==> src/rtl/fb_pkg.sv <==
// Shared types and constants for the frame-buffer port arbiter.
package fb_pkg;

  localparam int FB_ADDR_W = 15;
  localparam int FB_DATA_W = 4;

  // Identifies who owns the read data emerging from the RAM pipeline.
  typedef enum logic [1:0] {
    TAG_NONE    = 2'd0,
    TAG_VGA     = 2'd1,
    TAG_DRAW_RD = 2'd2
  } fb_tag_t;

  // Tag pushed for the op issued this cycle; writes and idle cycles carry no data back.
  function automatic fb_tag_t fb_issue_tag(input logic vga, input logic draw, input logic we);
    fb_tag_t tag;
    if (vga) begin
      tag = TAG_VGA;
    end else if (draw && !we) begin
      tag = TAG_DRAW_RD;
    end else begin
      tag = TAG_NONE;
    end
    return tag;
  endfunction

endpackage

==> src/rtl/fb_port_arbiter_if.sv <==
// Bus bundle between the frame-buffer arbiter, its two requesters and the RAM.
// slave = arbiter view, master = requesters/RAM view.
interface fb_port_arbiter_if #(
  parameter int ADDR_W = fb_pkg::FB_ADDR_W,
  parameter int DATA_W = fb_pkg::FB_DATA_W
) ();

  logic              blank_only;
  logic              display_en;
  logic              vga_req;
  logic [ADDR_W-1:0] vga_addr;
  logic [DATA_W-1:0] vga_data;
  logic              vga_valid;
  logic              draw_req;
  logic              draw_we;
  logic [ADDR_W-1:0] draw_addr;
  logic [DATA_W-1:0] draw_wdata;
  logic              draw_gnt;
  logic [DATA_W-1:0] draw_rdata;
  logic              draw_rvalid;
  logic [ADDR_W-1:0] mem_addr;
  logic              mem_we;
  logic [DATA_W-1:0] mem_wdata;
  logic [DATA_W-1:0] mem_rdata;
  logic              proto_err;

  modport slave (
    input  blank_only, display_en, vga_req, vga_addr,
    input  draw_req, draw_we, draw_addr, draw_wdata, mem_rdata,
    output vga_data, vga_valid, draw_gnt, draw_rdata, draw_rvalid,
    output mem_addr, mem_we, mem_wdata, proto_err
  );

  modport master (
    output blank_only, display_en, vga_req, vga_addr,
    output draw_req, draw_we, draw_addr, draw_wdata, mem_rdata,
    input  vga_data, vga_valid, draw_gnt, draw_rdata, draw_rvalid,
    input  mem_addr, mem_we, mem_wdata, proto_err
  );

endinterface

==> src/rtl/fb_tag_pipe.sv <==
// Shift register of ownership tags that tracks reads through the RAM latency.
module fb_tag_pipe
  import fb_pkg::*;
#(
  parameter int DEPTH = 2
) (
  input  logic    clk,
  input  logic    rst_n,
  input  fb_tag_t tag_in,
  output fb_tag_t tag_out
);

  fb_tag_t stage_r [DEPTH];

  // Advance tags one stage per cycle; reset drops everything in flight.
  always_ff @(posedge clk or negedge rst_n) begin
    if (!rst_n) begin
      for (int i = 0; i < DEPTH; i++) begin
        stage_r[i] <= TAG_NONE;
      end
    end else begin
      stage_r[0] <= tag_in;
      for (int i = 1; i < DEPTH; i++) begin
        stage_r[i] <= stage_r[i-1];
      end
    end
  end

  assign tag_out = stage_r[DEPTH-1];

endmodule

==> src/rtl/fb_port_arbiter.sv <==
// Frame-buffer port arbiter: VGA scanout has absolute priority, the draw
// engine takes every free slot (optionally only during blanking), and read
// data is steered back to its issuer after the fixed RAM latency.
module fb_port_arbiter
  import fb_pkg::*;
#(
  parameter int ADDR_W  = FB_ADDR_W,
  parameter int DATA_W  = FB_DATA_W,
  parameter int MEM_LAT = 1
) (
  input logic               Clk,
  input logic               Reset,
  fb_port_arbiter_if.slave  bus
);

  // One stage for the mem_* register plus the RAM read latency.
  localparam int PIPE_DEPTH = 1 + MEM_LAT;

  logic              issue_vga_s;
  logic              issue_draw_s;
  logic              draw_window_s;
  fb_tag_t           issue_tag_s;
  fb_tag_t           tail_tag_s;
  logic              vga_valid_s;
  logic              draw_rvalid_s;
  logic [ADDR_W-1:0] mem_addr_r;
  logic              mem_we_r;
  logic [DATA_W-1:0] mem_wdata_r;
  logic [DATA_W-1:0] vga_data_r;
  logic [DATA_W-1:0] draw_rdata_r;
  logic              prev_vga_req_r;
  logic              proto_err_r;

  // Decide this cycle's owner of the RAM slot from the live inputs.
  always_comb begin
    issue_vga_s   = bus.vga_req;
    draw_window_s = !bus.blank_only || !bus.display_en;
    if (bus.vga_req) begin
      issue_draw_s = 1'b0;
    end else begin
      issue_draw_s = bus.draw_req && draw_window_s;
    end
    issue_tag_s = fb_issue_tag(issue_vga_s, issue_draw_s, bus.draw_we);
  end

  // Register the chosen op toward the RAM; idle keeps the address, drops we.
  always_ff @(posedge Clk or negedge Reset) begin
    if (!Reset) begin
      mem_addr_r  <= '0;
      mem_we_r    <= 1'b0;
      mem_wdata_r <= '0;
    end else if (issue_vga_s) begin
      mem_addr_r <= bus.vga_addr;
      mem_we_r   <= 1'b0;
    end else if (issue_draw_s) begin
      mem_addr_r <= bus.draw_addr;
      mem_we_r   <= bus.draw_we;
      if (bus.draw_we) begin
        mem_wdata_r <= bus.draw_wdata;
      end
    end else begin
      mem_we_r <= 1'b0;
    end
  end

  // Flag back-to-back scanout requests; sticky until reset.
  always_ff @(posedge Clk or negedge Reset) begin
    if (!Reset) begin
      prev_vga_req_r <= 1'b0;
      proto_err_r    <= 1'b0;
    end else begin
      prev_vga_req_r <= bus.vga_req;
      if (bus.vga_req && prev_vga_req_r) begin
        proto_err_r <= 1'b1;
      end
    end
  end

  fb_tag_pipe #(.DEPTH(PIPE_DEPTH)) u_tag_pipe (
    .clk     (Clk),
    .rst_n   (Reset),
    .tag_in  (issue_tag_s),
    .tag_out (tail_tag_s)
  );

  assign vga_valid_s   = (tail_tag_s == TAG_VGA);
  assign draw_rvalid_s = (tail_tag_s == TAG_DRAW_RD);

  // Remember the last delivered word per requester so data holds between valids.
  always_ff @(posedge Clk or negedge Reset) begin
    if (!Reset) begin
      vga_data_r   <= '0;
      draw_rdata_r <= '0;
    end else begin
      if (vga_valid_s) begin
        vga_data_r <= bus.mem_rdata;
      end
      if (draw_rvalid_s) begin
        draw_rdata_r <= bus.mem_rdata;
      end
    end
  end

  // RAM data arrives in the tail cycle itself, so valid cycles pass it straight through.
  assign bus.vga_valid   = vga_valid_s;
  assign bus.vga_data    = vga_valid_s ? bus.mem_rdata : vga_data_r;
  assign bus.draw_rvalid = draw_rvalid_s;
  assign bus.draw_rdata  = draw_rvalid_s ? bus.mem_rdata : draw_rdata_r;
  // The grant acknowledges the combinational issue decision; forced low in reset.
  assign bus.draw_gnt    = issue_draw_s && Reset;
  assign bus.mem_addr    = mem_addr_r;
  assign bus.mem_we      = mem_we_r;
  assign bus.mem_wdata   = mem_wdata_r;
  assign bus.proto_err   = proto_err_r;

endmodule

==> src/flat_wrapper.sv <==
// flat-port wrapper written by rule: the top's interface ports become plain ports
module fb_port_arbiter_flat import fb_pkg::*;
#(
  parameter int ADDR_W  = FB_ADDR_W,
  parameter int DATA_W  = FB_DATA_W,
  parameter int MEM_LAT = 1
)
  (Clk, Reset, bus_blank_only, bus_display_en, bus_vga_req, bus_vga_addr, bus_draw_req, bus_draw_we, bus_draw_addr, bus_draw_wdata, bus_mem_rdata, bus_vga_data, bus_vga_valid, bus_draw_gnt, bus_draw_rdata, bus_draw_rvalid, bus_mem_addr, bus_mem_we, bus_mem_wdata, bus_proto_err);
  fb_port_arbiter_if #(.ADDR_W(ADDR_W), .DATA_W(DATA_W)) bus_i ();
  input logic Clk;
  input logic Reset;
  input wire logic [$bits(bus_i.blank_only)-1:0] bus_blank_only;
  input wire logic [$bits(bus_i.display_en)-1:0] bus_display_en;
  input wire logic [$bits(bus_i.vga_req)-1:0] bus_vga_req;
  input wire logic [$bits(bus_i.vga_addr)-1:0] bus_vga_addr;
  input wire logic [$bits(bus_i.draw_req)-1:0] bus_draw_req;
  input wire logic [$bits(bus_i.draw_we)-1:0] bus_draw_we;
  input wire logic [$bits(bus_i.draw_addr)-1:0] bus_draw_addr;
  input wire logic [$bits(bus_i.draw_wdata)-1:0] bus_draw_wdata;
  input wire logic [$bits(bus_i.mem_rdata)-1:0] bus_mem_rdata;
  output wire logic [$bits(bus_i.vga_data)-1:0] bus_vga_data;
  output wire logic [$bits(bus_i.vga_valid)-1:0] bus_vga_valid;
  output wire logic [$bits(bus_i.draw_gnt)-1:0] bus_draw_gnt;
  output wire logic [$bits(bus_i.draw_rdata)-1:0] bus_draw_rdata;
  output wire logic [$bits(bus_i.draw_rvalid)-1:0] bus_draw_rvalid;
  output wire logic [$bits(bus_i.mem_addr)-1:0] bus_mem_addr;
  output wire logic [$bits(bus_i.mem_we)-1:0] bus_mem_we;
  output wire logic [$bits(bus_i.mem_wdata)-1:0] bus_mem_wdata;
  output wire logic [$bits(bus_i.proto_err)-1:0] bus_proto_err;
  assign bus_i.blank_only = bus_blank_only;
  assign bus_i.display_en = bus_display_en;
  assign bus_i.vga_req = bus_vga_req;
  assign bus_i.vga_addr = bus_vga_addr;
  assign bus_i.draw_req = bus_draw_req;
  assign bus_i.draw_we = bus_draw_we;
  assign bus_i.draw_addr = bus_draw_addr;
  assign bus_i.draw_wdata = bus_draw_wdata;
  assign bus_i.mem_rdata = bus_mem_rdata;
  assign bus_vga_data = bus_i.vga_data;
  assign bus_vga_valid = bus_i.vga_valid;
  assign bus_draw_gnt = bus_i.draw_gnt;
  assign bus_draw_rdata = bus_i.draw_rdata;
  assign bus_draw_rvalid = bus_i.draw_rvalid;
  assign bus_mem_addr = bus_i.mem_addr;
  assign bus_mem_we = bus_i.mem_we;
  assign bus_mem_wdata = bus_i.mem_wdata;
  assign bus_proto_err = bus_i.proto_err;
  fb_port_arbiter #(.ADDR_W(ADDR_W), .DATA_W(DATA_W), .MEM_LAT(MEM_LAT)) u_core (.Clk(Clk), .Reset(Reset), .bus(bus_i));
endmodule
==> config.mk <==
export PLATFORM = asap7
export DESIGN_NAME = fb_port_arbiter_flat
export DESIGN_NICKNAME = d
export VERILOG_FILES = /design/src/rtl/fb_pkg.sv /design/src/rtl/fb_port_arbiter_if.sv /design/src/rtl/fb_tag_pipe.sv /design/src/rtl/fb_port_arbiter.sv /design/src/flat_wrapper.sv
export SDC_FILE = /design/constraint.sdc
export NUM_CORES = 1
export LEC_CHECK = 0
export BUFFER_PORTS_ARGS = -buffer_cell BUFx2_ASAP7_75t_R
export CORE_AREA = 1.5 1.5 10.2 10.4
export CORNER = TC
export DETAILED_ROUTE_END_ITERATION = 12
export DIE_AREA = 0 0 11.7 11.9
export GPL_ROUTABILITY_DRIVEN = 0
export GPL_TIMING_DRIVEN = 0
export PLACE_DENSITY = 0.68
export SKIP_CTS_REPAIR_TIMING = 1
export SLEW_MARGIN = 25
export SYNTH_ARGS = -nofsm -noshare
export SYNTH_HDL_FRONTEND = slang
export SYNTH_HIERARCHICAL = 1
export SYNTH_MINIMUM_KEEP_SIZE = 0
export SYNTH_SLANG_ARGS = --single-unit
==> constraint.sdc <==
# times in ps, capacitances in fF
create_clock -name Clk -period 210 [get_ports Clk]
set_clock_uncertainty 10 [all_clocks]
set_input_delay 0 -clock Clk [delete_from_list [all_inputs] [get_ports Clk]]
set_output_delay 0 -clock Clk [all_outputs]
set_load 0.5 [all_outputs]
==> results of run 1 <==
-- routing by layer --
layer  share of wire (%)  up-vias
M1                     -      969
M2                    34     1247
M3                    50      126
M4                    11       38
M5                   5.6        0
M6                     0        0
M7                     0        -
-- metrics by stage --
step | instances | setup TNS (ps)
4_1_cts | 357 | -495
6_report | 463 | -160
3_3_place_gp | 349 | 0
3_5_place_dp | 349 | 0
2_1_floorplan | 209 | 0
5_1_grt | 463 | -237
-- cell usage after synthesis --
library cell and number:
AND2x2_ASAP7_75t_R 4, AND2x6_ASAP7_75t_R 1, AND3x1_ASAP7_75t_R 1, AND4x2_ASAP7_75t_R 1, AOI221x1_ASAP7_75t_R 15, BUFx12f_ASAP7_75t_R 1, BUFx2_ASAP7_75t_R 4, BUFx3_ASAP7_75t_R 3
BUFx6f_ASAP7_75t_R 2, DFFASRHQNx1_ASAP7_75t_R 34, INVx1_ASAP7_75t_R 62, INVx2_ASAP7_75t_R 1, INVx3_ASAP7_75t_R 4, INVx4_ASAP7_75t_R 1, NAND2x2_ASAP7_75t_R 1, OA211x2_ASAP7_75t_R 15
OA21x2_ASAP7_75t_R 12, OAI21x1_ASAP7_75t_R 1, OR3x1_ASAP7_75t_R 8, OR5x1_ASAP7_75t_R 4, TIEHIx1_ASAP7_75t_R 2
-- cell type report --
| cell class | instances | area share (%) |
|---|---|---|
| timing repair buffer | 184 | 32.0 |
| buffer | 8 | 2.22 |
| inverter | 68 | 7.42 |
| clock buffer | 8 | 1.88 |
| sequential | 34 | 29.7 |
| tap | 64 | 4.30 |
| multi-input combinational | 63 | 19.1 |
| tie | 34 | 3.42 |
-- worst paths after layout --
kind | startpoint | endpoint | slack, ps
worst max-delay path | u_core/u_tag_pipe/tag_out[0]$_DFF_PN0_ | bus_draw_rdata[1] | -21
worst min-delay path | bus_vga_addr[5] | u_core/bus.mem_addr[5]$_DFFE_PN0P_ | -27
worst max register to register | u_core/u_tag_pipe/tag_out[1]$_DFF_PN0_ | u_core/draw_rdata_r[0]$_DFF_PN0_ | 19
worst min register to register | u_core/u_tag_pipe/stage_r[3]$_DFF_PN0_ | u_core/u_tag_pipe/tag_out[1]$_DFF_PN0_ | 37
max in group asynchronous | Reset | u_core/bus.mem_addr[7]$_DFFE_PN0P_ | 145
min in group asynchronous | Reset | u_core/draw_rdata_r[0]$_DFF_PN0_ | 8
-- worst max-delay path, stage by stage, from the launching register on --
cell	delay, ps
DFFASRHQNx1_ASAP7_75t_R	66
INVx3_ASAP7_75t_R	17
BUFx6f_ASAP7_75t_R	21
OR3x1_ASAP7_75t_R	27
OA21x2_ASAP7_75t_R	20
BUFx3_ASAP7_75t_R	18
-- kinds of logic after synthesis --
family | Yosys count | synth area share (%)
compound gates | 43 | 24.2
flops | 34 | 50.7
simple gates | 20 | 8.03
buf+inv | 78 | 16.7
other cells | 2 | 0.344
-- where the power goes --
part           switching (W)  internal, W
Combinational      0.0000648    0.0000958
Sequential        0.00000875     0.000187
Clock              0.0000640    0.0000646
-- registers in the layout, indices dropped and copies added (netlist names) --
| register | cells |
|---|---|
| u_core/bus.mem_wdata | 4 |
| u_core/vga_data_r | 4 |
| u_core/draw_rdata_r | 4 |
| u_core/bus.proto_err | 1 |
| u_core/bus.mem_we | 1 |
| u_core/bus.mem_addr | 15 |
| u_core/u_tag_pipe/tag_out | 2 |
| u_core/u_tag_pipe/stage_r | 2 |
| u_core/prev_vga_req_r | 1 |
==> parameters.txt, run 1 <==
Parameter                              Value

Detailed routing
  Count of vias placed by the detailed router    2380
  Total detailed-routing wirelength    697 um
  Ratio of routed vias to standard cells    5.14
  Drt first pass iters    4
  Post-DRT Antenna Nets    0
  Drt first-iter violations    47
  Post-detailed-route DRC marker count    0
  DR WL M4    75 um
  M3 Wirelength    346 um
  Routed length on M2    235 um
  Average wire per standard cell    1.51 um

STA
  Headroom to the max-slew limit    51.7%
  PnR worst setup slack    -21.2 ps
  Setup repair after global routing missed its margin    yes
  Final setup viols    8
  Worst hold slack across all endpoints    -27.2 ps
  Number of pins with negative max-slew slack in the final report    0
  F_max    4320 MHz
  Final critical delay including setup and external delays    231 ps
  Post-route fraction of the period consumed by the critical path    110%
  Final hold violation count    7
  Worst Tran Pin Value    155 ps

Die
  Core Footprint    74.6 sq um
  Effective utilization at floorplan    34.1%
  Rows    32
  Vertical extent of the die    11.9 um
  Die outline width    11.7 um
  Area of the die    139 sq um
  Boundary Pins    77

Placement
  Worst slack at placement    7.54 ps
  Post-place instance area    34.2 sq um
  DPL Wire Length    443 um
  Port Buffer Count    76

Global route
  M2 track utilization from global routing    10.3%
  Total grt overflow    0
  First-pass GRT wire length    874 um
  M3 layer usage reported by global route    9.05%
  Largest net degree at the start of global routing    36
  Overall global routing resource usage    4.98%
  M4 track utilization from global routing    3.08%
  Layer carrying the most global-route usage    M2
  Via count of the first global-routing pass    1898

Yosys
  Mean area per synthesized cell    0.144 sq um
  Top area cells in the synthesized netlist    DFFASRHQNx1_ASAP7_75t_R 51%, AOI221x1_ASAP7_75t_R 12%, INVx1_ASAP7_75t_R 11%
  Area of the mapped netlist    25.4 sq um
  Area leader, netlist    DFFASRHQNx1_ASAP7_75t_R
  Syn Inst Count    177
  Number of synthesized register bits    34
  Number of distinct library cells after synthesis    21
  Fraction of synthesized cell area taken by the top area cell type    50.7%
  Count of synthesis-stage warnings from yosys    34
  Sequential cell area fraction in the yosys report    50.7%

Min path
  Min-delay worst type    in2reg
  Hold path depth    4

Clocking
  Clk Latency, worst-skew pair    51 ps
  Maximum level of the CTS H-tree    2
  Clk sink count    34
  TritonCTS clock tree    built
  Clk pin slew, worst setup/hold paths    33 ps
  Cell at the root of the clock tree    BUFx2_ASAP7_75t_R
  Number of buffers created by CTS    5
  Max Root-Sink Buffers    2

Cells and area
  Final std cell area, no fill    43.4 sq um
  Layout cell share with drive strength beyond 1    60.7%
  Synthesis-to-finish area growth    70.8%
  Most frequent standard cell in the layout excluding fill and tap cells    BUFx2_ASAP7_75t_R
  Count of fill cells added during filler insertion    397
  Area of the multi-input gates    8.31 sq um
  Most frequent cells in the layout    176 x BUFx2_ASAP7_75t_R, 60 x INVx1_ASAP7_75t_R, 34 x DFFASRHQNx1_ASAP7_75t_R, 34 x TIEHIx1_ASAP7_75t_R
  ANT cells    0
  Area used by sequential logic in the layout    12.9 sq um
  Nets    443
  Share of the core filled with cells in the final layout    58.2%

Critical path
  Crit path capture type    output port
  Required time of the critical path    200 ps
  R2r worst-path depth    5
  Maximum fanout along the worst path    4
  Signal arrival time at the worst endpoint    221 ps
  Classification of the worst setup path    reg2out
  Critical path launch point type    register

Power and ir drop
  Leak Pwr    31.7 nW
  VDD IR max    0.00234 V
  Cell area power density    11200 mW/mm^2
  Post-layout total power    0.000485 W

Flow run
  Number of max-cap violations    0

Run status
  Violations in the final reports    negative hold slack, negative setup slack
  Run status    complete, but fails checks
(Power assumes the default switching activity.)
==> inputs of run 2 (changes only) <==
--- a/config.mk
+++ b/config.mk
@@ -13,6 +13,7 @@
 export GPL_ROUTABILITY_DRIVEN = 0
 export GPL_TIMING_DRIVEN = 0
 export PLACE_DENSITY = 0.68
+export RECOVER_POWER = 50
 export SKIP_CTS_REPAIR_TIMING = 1
 export SLEW_MARGIN = 25
 export SYNTH_ARGS = -nofsm -noshare
==> run 2 against run 1 <==
Effect of this change:
- the flow still finishes with violations (negative hold slack, negative setup slack)
- critical path depth unchanged
- sequential power about the same
- power about the same
- hold slack about the same
- critical path type unchanged
- critical endpoint unchanged
==> parameters.txt, run 2 (synthesized netlist as in run 1, its figures left out) <==
Parameter                              Value

Run status
  Run status    complete, but fails checks
  Violations in the final reports    negative hold slack, negative setup slack

Placement
  DPL Wire Length    443 um (unchanged)
  Post-place instance area    34.2 sq um (unchanged)
  Port Buffer Count    76 (unchanged)
  Cell Count Post-Placement    349 (unchanged)

Cells and area
  Synthesis-to-finish area growth    70.6%
  Most frequent cells in the layout    177 x BUFx2_ASAP7_75t_R, 61 x INVx1_ASAP7_75t_R, 34 x DFFASRHQNx1_ASAP7_75t_R, 34 x TIEHIx1_ASAP7_75t_R
  Count of fill cells added during filler insertion    395 (-0.50%)
  ANT cells    0 (unchanged)
  Area of the multi-input gates    8.31 sq um (unchanged)
  Area used by sequential logic in the layout    12.9 sq um (unchanged)
  Number of flip-flops in the largest register    15 (unchanged)
  Nets    443 (unchanged)
  Share of the core filled with cells in the final layout    58.1% (-0.078 points)
  Layout cell share with drive strength beyond 1    60.4% (-0.25 points)
  Final non-filler cell total    463 (unchanged)
  Most frequent standard cell in the layout excluding fill and tap cells    BUFx2_ASAP7_75t_R
  Final std cell area, no fill    43.4 sq um (-0.13%)

Detailed routing
  Total detailed-routing wirelength    697 um (unchanged)
  Post-DRT Antenna Nets    0 (unchanged)
  Average wire per standard cell    1.51 um (unchanged)
  Drt first-iter violations    47 (unchanged)
  Count of vias placed by the detailed router    2380 (unchanged)
  Post-detailed-route DRC marker count    0 (unchanged)
  Ratio of routed vias to standard cells    5.14 (unchanged)
  Drt first pass iters    4 (unchanged)

Die
  Rows    32 (unchanged)
  Area of the die    139 sq um (unchanged)
  Boundary Pins    77 (unchanged)
  Vertical extent of the die    11.9 um (unchanged)
  Core Footprint    74.6 sq um (unchanged)
  Effective utilization at floorplan    34.1% (unchanged)
  Die outline width    11.7 um (unchanged)

STA
  PnR worst setup slack    -21.2 ps (unchanged)
  Worst hold slack across all endpoints    -27.2 ps (+0.00220 ps)
  F_max    4320 MHz (unchanged)
  Final critical delay including setup and external delays    231 ps (unchanged)
  Number of pins with negative max-slew slack in the final report    0 (unchanged)
  Final hold violation count    7 (unchanged)
  Headroom to the max-slew limit    51.7% (unchanged)
  Post-route fraction of the period consumed by the critical path    110% (unchanged)
  Accumulated negative setup slack    -166 ps (-6.18 ps)
  Worst Tran Pin Value    155 ps (unchanged)
  Final setup viols    9 (+1)
  Setup repair after global routing missed its margin    yes

Clocking
  Maximum level of the CTS H-tree    2 (unchanged)
  Cell at the root of the clock tree    BUFx2_ASAP7_75t_R
  Clk pin slew, worst setup/hold paths    33 ps (about the same)
  Clk sink count    34 (unchanged)
  Clk Latency, worst-skew pair    51 ps (about the same)
  Max Root-Sink Buffers    2 (unchanged)
  TritonCTS clock tree    built
  Number of buffers created by CTS    5 (unchanged)

Global route
  Overall global routing resource usage    4.98% (unchanged)
  Largest net degree at the start of global routing    36 (unchanged)
  Total grt overflow    0 (unchanged)
  Via count of the first global-routing pass    1898 (unchanged)
  First-pass GRT wire length    874 um (unchanged)

Critical path
  Crit path capture type    output port
  Maximum fanout along the worst path    4 (unchanged)
  Required time of the critical path    200 ps (about the same)
  Signal arrival time at the worst endpoint    221 ps (about the same)
  Critical path launch point type    register
  Classification of the worst setup path    reg2out

Power and ir drop
  Cell area power density    11200 mW/mm^2 (about the same)
  VDD IR max    0.00234 V (about the same)
  Leak Pwr    31.6 nW (-0.42%)

Flow run
  Number of max-cap violations    0 (unchanged)

Min path
  Min-delay worst type    in2reg
-- run 2: changes by cell type in the layout (fill, tap and decap cells not counted) --
cell	previous run	this run
INVx1_ASAP7_75t_R	60	61
INVx4_ASAP7_75t_R	2	1
BUFx3_ASAP7_75t_R	15	14
BUFx2_ASAP7_75t_R	176	177
-- run 2: routing by layer --
layer / wire (um) / track usage (%)
M7: 0 / 0
M6: 0 / 0
M5: 39 / 2.23
M4: 75 / 3.08
M3: 346 / 9.05
M2: 235 / 10.3
-- run 2: layout make-up --
cell class                      count  share of cell area [%]
Buffer                              8                    2.18
Clock buffer                        8                    1.88
Inverter                           68                    7.33
Multi-Input combinational cell     63                    19.2
Sequential cell                    34                    29.7
Tap cell                           64                    4.30
Tie cell                           34                    3.43
Timing Repair Buffer              184                    32.0
-- run 2: path summary, 6_finish.rpt --
path | from | end | slack, ps | cells after the start
min in group asynchronous | Reset | u_core/draw_rdata_r[0]$_DFF_PN0_ | 8 | 4
setup reg to reg | u_core/u_tag_pipe/tag_out[1]$_DFF_PN0_ | u_core/draw_rdata_r[0]$_DFF_PN0_ | 19 | 5
setup / recovery | u_core/u_tag_pipe/tag_out[0]$_DFF_PN0_ | bus_draw_rdata[1] | -21 | 5
max in group asynchronous | Reset | u_core/bus.mem_addr[7]$_DFFE_PN0P_ | 145 | 4
hold / removal | bus_vga_addr[5] | u_core/bus.mem_addr[5]$_DFFE_PN0P_ | -27 | 4
hold reg to reg | u_core/u_tag_pipe/stage_r[3]$_DFF_PN0_ | u_core/u_tag_pipe/tag_out[1]$_DFF_PN0_ | 37 | 1
-- run 2: stage by stage --
stage                     setup slack (ps)  power, W
after floorplan                       21.0  0.000264
after global placement                9.14  0.000315
after detailed placement              7.54  0.000316
after CTS                            -56.2  0.000442
after global routing                 -29.8  0.000504
final                                -21.2  0.000485
-- run 2: where the power goes --
group / total [W] / switching, W / internal [W] / leakage, nW
clock: 0.000129 / 0.0000640 / 0.0000646 / 0.955
combinational: 0.000160 / 0.0000646 / 0.0000957 / 24.4
sequential: 0.000196 / 0.00000875 / 0.000187 / 6.23
-- run 2: critical path: stages, from the launching register on --
cell and delay, ps:
DFFASRHQNx1_ASAP7_75t_R 66, INVx3_ASAP7_75t_R 17, BUFx6f_ASAP7_75t_R 21, OR3x1_ASAP7_75t_R 27
OA21x2_ASAP7_75t_R 20, BUFx3_ASAP7_75t_R 18
